==> src/rtl/netdelay_pipe.sv <==
// netdelay_pipe
//   Programmable delay line for a WIDTH-bit bus. Each captured sample can be
//   optionally inverted. It then travels through up to DEPTH registered
//   stages, and the output is tapped at the stage selected by cur_delay.
//   A valid bit travels with every sample, so delivered samples can be
//   counted.
//
// Ports
//   clk        rising-edge clock
//   rst        synchronous active-high reset
//   en         advance enable; 0 stalls the whole line and the counter
//   in_valid   x carries a sample this cycle
//   x          input data
//   invert     store ~x instead of x for this sample
//   cfg_load   load a new delay (clamped to 1..DEPTH) and flush in-flight valids
//   cfg_delay  requested delay in cycles
//   y          tapped data (mux of registered stages)
//   y_valid    tapped valid bit
//   cur_delay  delay currently in force
//   out_count  saturating count of delivered valid samples
module netdelay_pipe #(
  parameter int WIDTH     = 32,
  parameter int DEPTH     = 8,
  parameter int RST_DELAY = 1,
  localparam int DW       = $clog2(DEPTH + 1)
) (
  input  logic             clk,
  input  logic             rst,
  input  logic             en,
  input  logic             in_valid,
  input  logic [WIDTH-1:0] x,
  input  logic             invert,
  input  logic             cfg_load,
  input  logic [DW-1:0]    cfg_delay,
  output logic [WIDTH-1:0] y,
  output logic             y_valid,
  output logic [DW-1:0]    cur_delay,
  output logic [15:0]      out_count
);

  // Limit a requested delay to the range 1..DEPTH.
  function automatic logic [DW-1:0] clamp_delay(input logic [DW-1:0] d);
    logic [DW-1:0] r;
    if (d == DW'(0)) begin
      r = DW'(1);
    end else if (d > DW'(DEPTH)) begin
      r = DW'(DEPTH);
    end else begin
      r = d;
    end
    return r;
  endfunction

  logic [WIDTH-1:0] s_q [DEPTH];
  logic [WIDTH-1:0] s_d [DEPTH];
  logic [DEPTH-1:0] v_q, v_d;
  logic [DW-1:0]    cur_delay_q, cur_delay_d;
  logic [15:0]      out_count_q, out_count_d;
  logic [DW-1:0]    tap_idx;

  // cur_delay is never 0, so the subtraction cannot underflow.
  assign tap_idx   = cur_delay_q - DW'(1);
  assign cur_delay = cur_delay_q;
  assign out_count = out_count_q;

  // Output tap: select the stage given by cur_delay (no extra register).
  always_comb begin
    y       = '0;
    y_valid = 1'b0;
    for (int i = 0; i < DEPTH; i++) begin
      if (tap_idx == DW'(i)) begin
        y       = s_q[i];
        y_valid = v_q[i];
      end else begin
        // Not the selected stage; keep the current selection.
      end
    end
  end

  // Next-state logic. Reconfiguration beats capture: the line holds its data,
  // all valids are flushed, and no sample is accepted on that edge.
  always_comb begin
    s_d         = s_q;
    v_d         = v_q;
    cur_delay_d = cur_delay_q;
    if (cfg_load) begin
      cur_delay_d = clamp_delay(cfg_delay);
      v_d         = '0;
    end else if (en) begin
      for (int i = 1; i < DEPTH; i++) begin
        s_d[i] = s_q[i-1];
        v_d[i] = v_q[i-1];
      end
      s_d[0] = invert ? ~x : x;
      v_d[0] = in_valid;
    end else begin
      // Stall: everything holds.
    end

    // Delivery counter saturates at all-ones. It is not cleared by cfg_load.
    if (en && y_valid && (out_count_q != 16'hFFFF)) begin
      out_count_d = out_count_q + 16'd1;
    end else begin
      out_count_d = out_count_q;
    end
  end

  // State registers with synchronous reset.
  always_ff @(posedge clk) begin
    if (rst) begin
      for (int i = 0; i < DEPTH; i++) begin
        s_q[i] <= '0;
      end
      v_q         <= '0;
      cur_delay_q <= DW'(RST_DELAY);
      out_count_q <= 16'd0;
    end else begin
      s_q         <= s_d;
      v_q         <= v_d;
      cur_delay_q <= cur_delay_d;
      out_count_q <= out_count_d;
    end
  end

endmodule

==> config.mk <==
export PLATFORM = ihp-sg13g2
export DESIGN_NAME = netdelay_pipe
export DESIGN_NICKNAME = d
export VERILOG_FILES = /design/src/rtl/netdelay_pipe.sv
export SDC_FILE = /design/constraint.sdc
export NUM_CORES = 1
export LEC_CHECK = 0
export BUFFER_PORTS_ARGS = -buffer_cell sg13g2_buf_2
export CAP_MARGIN = 10
export CORE_UTILIZATION = 35
export CTS_CLUSTER_DIAMETER = 80
export DETAILED_ROUTE_END_ITERATION = 8
export PLACE_DENSITY = 0.61
export RECOVER_POWER = 100
export SETUP_SLACK_MARGIN = 0.4
export SLEW_MARGIN = 20
export SYNTH_ARGS = -nofsm -noshare
export SYNTH_HDL_FRONTEND = slang
export SYNTH_SLANG_ARGS = --single-unit
==> constraint.sdc <==
create_clock -name clk -period 3.1 [get_ports clk]
set_clock_uncertainty 0.15 [all_clocks]
set_input_delay 0.155 -clock clk [delete_from_list [all_inputs] [get_ports clk]]
set_output_delay 0.155 -clock clk [all_outputs]
set_load 0.01 [all_outputs]
==> results of run 1 <==
## worst max-delay path, cell delays in order, from the launching register on
cell      delay (ns)
dfrbpq_1        0.27
nor2b_1         0.31
nand2_1         0.10
nor2_1          0.60
buf_1           0.26
a22oi_1         0.10
nand4_1         0.07
buf_1           0.11
## per-layer routing
layer,track usage (%),up-vias,share of wire [%]
Metal1,-,6572,-
Metal2,18.2,5629,51
Metal3,13.1,218,46
Metal4,0.205,6,2.6
Metal5,0,-,0.077
## sequential cells by signal (all words and copies together) (netlist names)
| name | cells |
|---|---|
| v_q | 8 |
| cur_delay | 4 |
| s_q | 256 |
| out_count | 16 |
## metrics by stage
step / cell area [sq um] / hold slack, ns / utilization (%)
floorplan: 28300 / 0.111 / -
global placement: 29100 / 0.138 / 39.2
detailed placement: 29100 / 0.143 / 39.2
CTS: 31900 / 0.00845 / 42.8
global route: 31700 / 0.0364 / 42.7
finish: 31700 / 0.0329 / 42.7
## how the worst max path moves through the flow
| stage | endpoint | depth (start not counted) |
|---|---|---|
| after global routing | y[17] | 7 |
| after floorplan | y[30] | 10 |
| after detailed placement | y[23] | 6 |
| after global placement | y[14] | 7 |
| after CTS | y[23] | 6 |
| final | y[8] | 7 |
## cells by family after synthesis
group	Yosys count	share of synthesized area, %
compound gates	370	13.4
xor+xnor	32	1.77
buf+inv	159	5.39
flops	284	53.0
mux	35	2.50
other cells	1	0.0277
simple gates	790	23.8
## cell type report
cell class                      instances  area [sq um]
Clock buffer                           49          2030
Clock inverter                          2          14.5
Fill cell                            4601         42600
Inverter                               10          56.2
Multi-Input combinational cell       1227         10900
Sequential cell                       284         13900
Tie cell                              284          2060
Timing Repair Buffer                  321          2770
## layout by cell type, fill, tap and decap left out, types with 17 or more instances in the layout
cell type        n
nor2_1          80
xor2_1          32
a22oi_1         68
nor3_1          37
dfrbpq_1       284
tiehi          284
buf_16          40
o21ai_1         32
buf_2           40
nand2b_1        27
nor2b_1         24
a21oi_1        263
nand3_1         39
and2_1          17
dlygate4sd3_1   41
mux2_1          34
nand4_1         30
buf_1          240
nand2_1        513
## power by group
part           switching, uW  internal, uW
sequential              32.5          5020
combinational            286           146
clock                   1100          2080
total                   1420          7250
==> flow_summary.ini, run 1 <==
[run_status]
status = finished clean

[setup_path]
crit_path_end_kind = primary output
startpoint_type = flop
critPathRequiredTime_ns = 2.79
crit_type = reg -> out
reg2reg_depth = 7
worst-path-max-fanout = 8
ff2ff_setup_slack_ns = 1.16
r2r_end = out_count[10]
worstPathArrival_ns = 2.13
crit_start = cur_delay[0]
regToRegStartpoint = cur_delay[1]

[sta]
drv_slew = 0
period_minus_slack_ns = 2.43
rsz0062_at_grt = no
setup_slack_ns = 0.670
hold_violations = 0
fmax_mhz = 412
finalSetupViolCount = 0
slew_headroom_pct = 69.1
tightest_slew_ns = 0.776
fin_setup_tns_ns = 0
period_share_pct = 78.4
drv_fanout = 0

[clock_tree]
htreeDepth = 3
clk_path_buf_depth = 3
postCtsSetupBuffers = 0
hold_buffers = 41
worst_skew_pair.late_latency_ns = 0.32
clock-root-buffer = buf_8
cts_tree = done
cts_inserted_buffers = 45
ctsResizeCount = 0
clkTransAtPathRegs_ns = 0.02
cts.sinks = 284

[job]
max_cap_viol_count = 0

[hold_path]
hold_depth = 4
hold_path_class = in -> reg
hp-start = x[1]
worstHoldEndpoint = s_q[225]

[route]
wl_metal4_microns = 1510
vias = 12425
drt_pre_antenna_iters = 5
wl_metal3_microns = 26500
viasPerCell = 5.71
routedWlPerCell_microns = 26.2
wirelength_microns = 57000
ant_nets = 0
route.detailed.drc = 0
wl_metal2_microns = 29000
initialDrtViolationCount = 697

[floorplan]
start_util_pct = 35.3
well_tap_count = 0
die_h_microns = 309
pin_count = 95
rows = 72
die_w_microns = 309
coreArea_sq_mm = 0.0743
die_area_sq_mm = 0.0953

[power]
p_per_area_mw_per_mm2 = 273
power_leakage_uw = 2.79
p_total_uw = 8670
max-vdd-ir-drop_mv = 8.91

[global_routing]
grt_max_degree = 9
grt_pass1_vias = 12800
grt_pass1_wl_microns = 88000
grtUsageTotal_pct = 7.78
grt-ovfl-total = 0
antenna_found_initial = 0

[finish]
layout-drive-gt1-share_pct = 4.36
diodes = 0
stdcell_count = 2177
syn_to_final_growth_pct = 20.9
nets = 2215

[logic_synthesis]
syn_avg_cell_area_sq_um = 15.7
ys.flop_type = dfrbpq_1
yosys.area.top_type = dfrbpq_1
post-synth-top-count-cell = nand2_1
syn-instance-count = 1671
synth.distinct_cells = 33
synthTopCellsByCount = 513 x nand2_1, 284 x dfrbpq_1, 261 x a21oi_1
synthTopCellsByArea = dfrbpq_1 53%, nand2_1 14%, a21oi_1 9.0%
yosys_warnings = 1
ys_seq_area_share_pct = 53.0
netlist_area_sq_mm = 0.0262
synth-seq-cells = 284
netlist.area_leader.share_pct = 53.0

[placement]
hpwl_microns = 43800
numPortBuffers = 94
preCtsSetupSlack_ns = 0.992
dp.cells = 2085
place.gp.congestion = 0.521
No activity file was read; power rests on OpenSTA's default activity.
==> run 2: changes to the inputs <==
- clock period: 3.1 -> 2.35 ns (I/O delays scaled with it)
==> run 2 against run 1 <==
Against the previous run: the run now ends with negative hold slack unresolved; hold slack lost 0.054 ns; clock power grew 32%; cell area grew 2.1%; critical path depth grew 2; sequential share of layout area shrank 0.89 points; flip-flop and latch count is the same; sequential power grew 32%; routed wire length grew 0.24%.
==> flow_summary.ini, run 2 (synthesized netlist as in run 1, its figures left out) <==
[run_status]
status = finished, violations left
failed_checks = negative hold slack

[clock_tree]
cts_tree = done
htreeDepth = 3
clock-root-buffer = buf_8
cts.sinks = 284
worst_skew_pair.late_latency_ns = 0.32
clkTransAtPathRegs_ns = 0.03
clk_path_buf_depth = 3
cts_inserted_buffers = 45

[sta]
fin_setup_tns_ns = 0
drv_fanout = 0
period_minus_slack_ns = 2.04
rsz0062_at_grt = yes
setup_slack_ns = 0.315
slew_headroom_pct = 86.6
drv_slew = 0
tightest_slew_ns = 0.336
finalSetupViolCount = 0
period_share_pct = 86.6
fmax_mhz = 491
hold_slack_ns = -0.0212
hold_violations = 1

[route]
wirelength_microns = 57100
ant_nets = 0
routedWlPerCell_microns = 25.7
initialDrtViolationCount = 670
viasPerCell = 5.70
drt_pre_antenna_iters = 5
route.detailed.drc = 0
vias = 12665

[setup_path]
crit_type = in -> reg
crit_path_end_kind = flop
worstPathArrival_ns = 2.08
startpoint_type = input port
ff2ff_setup_slack_ns = 0.48
worst-path-max-fanout = 8
regToRegStartpoint = cur_delay[0]
critPathRequiredTime_ns = 2.40
reg2reg_depth = 8
r2r_end = out_count[14]

[finish]
n_fill_cell = 4593
final_cell_mix = 513 x nand2_1, 284 x tiehi, 282 x dfrbpq_1, 263 x a21oi_1, 224 x buf_1
layout_commonest_cell = nand2_1
nets = 2259
diodes = 0
layout-drive-gt1-share_pct = 7.03
syn_to_final_growth_pct = 23.4
largest-register = s_q
largest_register_ffs = 256

[global_routing]
gr-usage-metal2_pct = 18.2
antenna_found_initial = 0
grtUsagemetal4_pct = 0.0445
grt_pass1_vias = 12980
metal3_usage_pct = 13.4
grt.busiest_layer = Metal2
grt-ovfl-total = 0
grtUsageTotal_pct = 7.80
grt_max_degree = 9
grt_pass1_wl_microns = 88600

[power]
power_leakage_uw = 2.76
max-vdd-ir-drop_mv = 13.8
p_total_uw = 11500
p_per_area_mw_per_mm2 = 355

[floorplan]
start_util_pct = 35.3
coreArea_sq_mm = 0.0743
die_area_sq_mm = 0.0953
rows = 72
well_tap_count = 0
die_w_microns = 309
die_h_microns = 309
pin_count = 95

[placement]
hpwl_microns = 43600
preCtsSetupSlack_ns = 0.454
place.gp.congestion = 0.526
numPortBuffers = 94

[hold_path]
worstHoldEndpoint = s_q[239]
hold_depth = 4
hold_path_class = in -> reg
hp-start = x[15]

[job]
max_cap_viol_count = 0
==> run 2: layer usage <==
metal	wire, microns	up-vias
Metal1	-	6665
Metal2	28800	5765
Metal3	27000	231
Metal4	1340	4
Metal5	7	-
==> run 2: cell type report <==
type	count	area, sq um	area share [%]
flip-flops and latches	284	13900	43.0
multi-input cells	1227	10900	33.6
repair buffers	365	3410	10.5
tie cells	284	2060	6.37
clock buffers	49	2030	6.26
inverters	10	58.1	0.179
clock inverters	1	10.9	0.0336
==> run 2: critical path: stages <==
cell and delay (ns):
dlygate4sd3_1 0.36, buf_1 0.11, nor2b_1 0.29, buf_1 0.29
buf_1 0.23, buf_1 0.15, nor2_1 0.05, nor3_1 0.10
dlygate4sd3_1 0.39
==> run 2: repair_timing <==
action                                 in CTS  in global routing
hold buffers                               51                  1
setup endpoints to repair                  32                 39
setup buffers                               1                  5
pin swaps                                   6                  9
resized for setup                          38                 36
endpoints found under the hold margin      47                  1
==> run 2: power by group <==
part / internal, uW / switching [uW] / total (uW)
sequential: 6620 / 41.5 / 6660
clock: 2750 / 1460 / 4210
combinational: 227 / 388 / 615
total: 9600 / 1890 / 11500
==> run 2: worst max-delay path by stage <==
| stage | startpoint | end | slack [ns] | cells after the start |
|---|---|---|---|---|
| floorplan | cur_delay[1] | out_count[15] | 0.94 | 9 |
| global placement | cur_delay[0] | y[18] | 0.53 | 7 |
| detailed placement | cur_delay[2] | out_count[14] | 0.45 | 9 |
| CTS | cur_delay[2] | y[9] | 0.39 | 9 |
| global route | cfg_load | s_q[234] | 0.20 | 9 |
| finish | cfg_load | s_q[234] | 0.31 | 9 |
==> run 2: through the flow <==
step                util, %  instance area (sq um)  std cells  hold WS, ns
global placement       39.5                  29400       2112        0.138
detailed placement     39.5                  29400       2112        0.141
finish                 43.6                  32400       2220      -0.0212
CTS                    43.5                  32400       2214      0.00377
global route           43.6                  32400       2220      0.00449
floorplan                 -                  28300       1954       0.0733
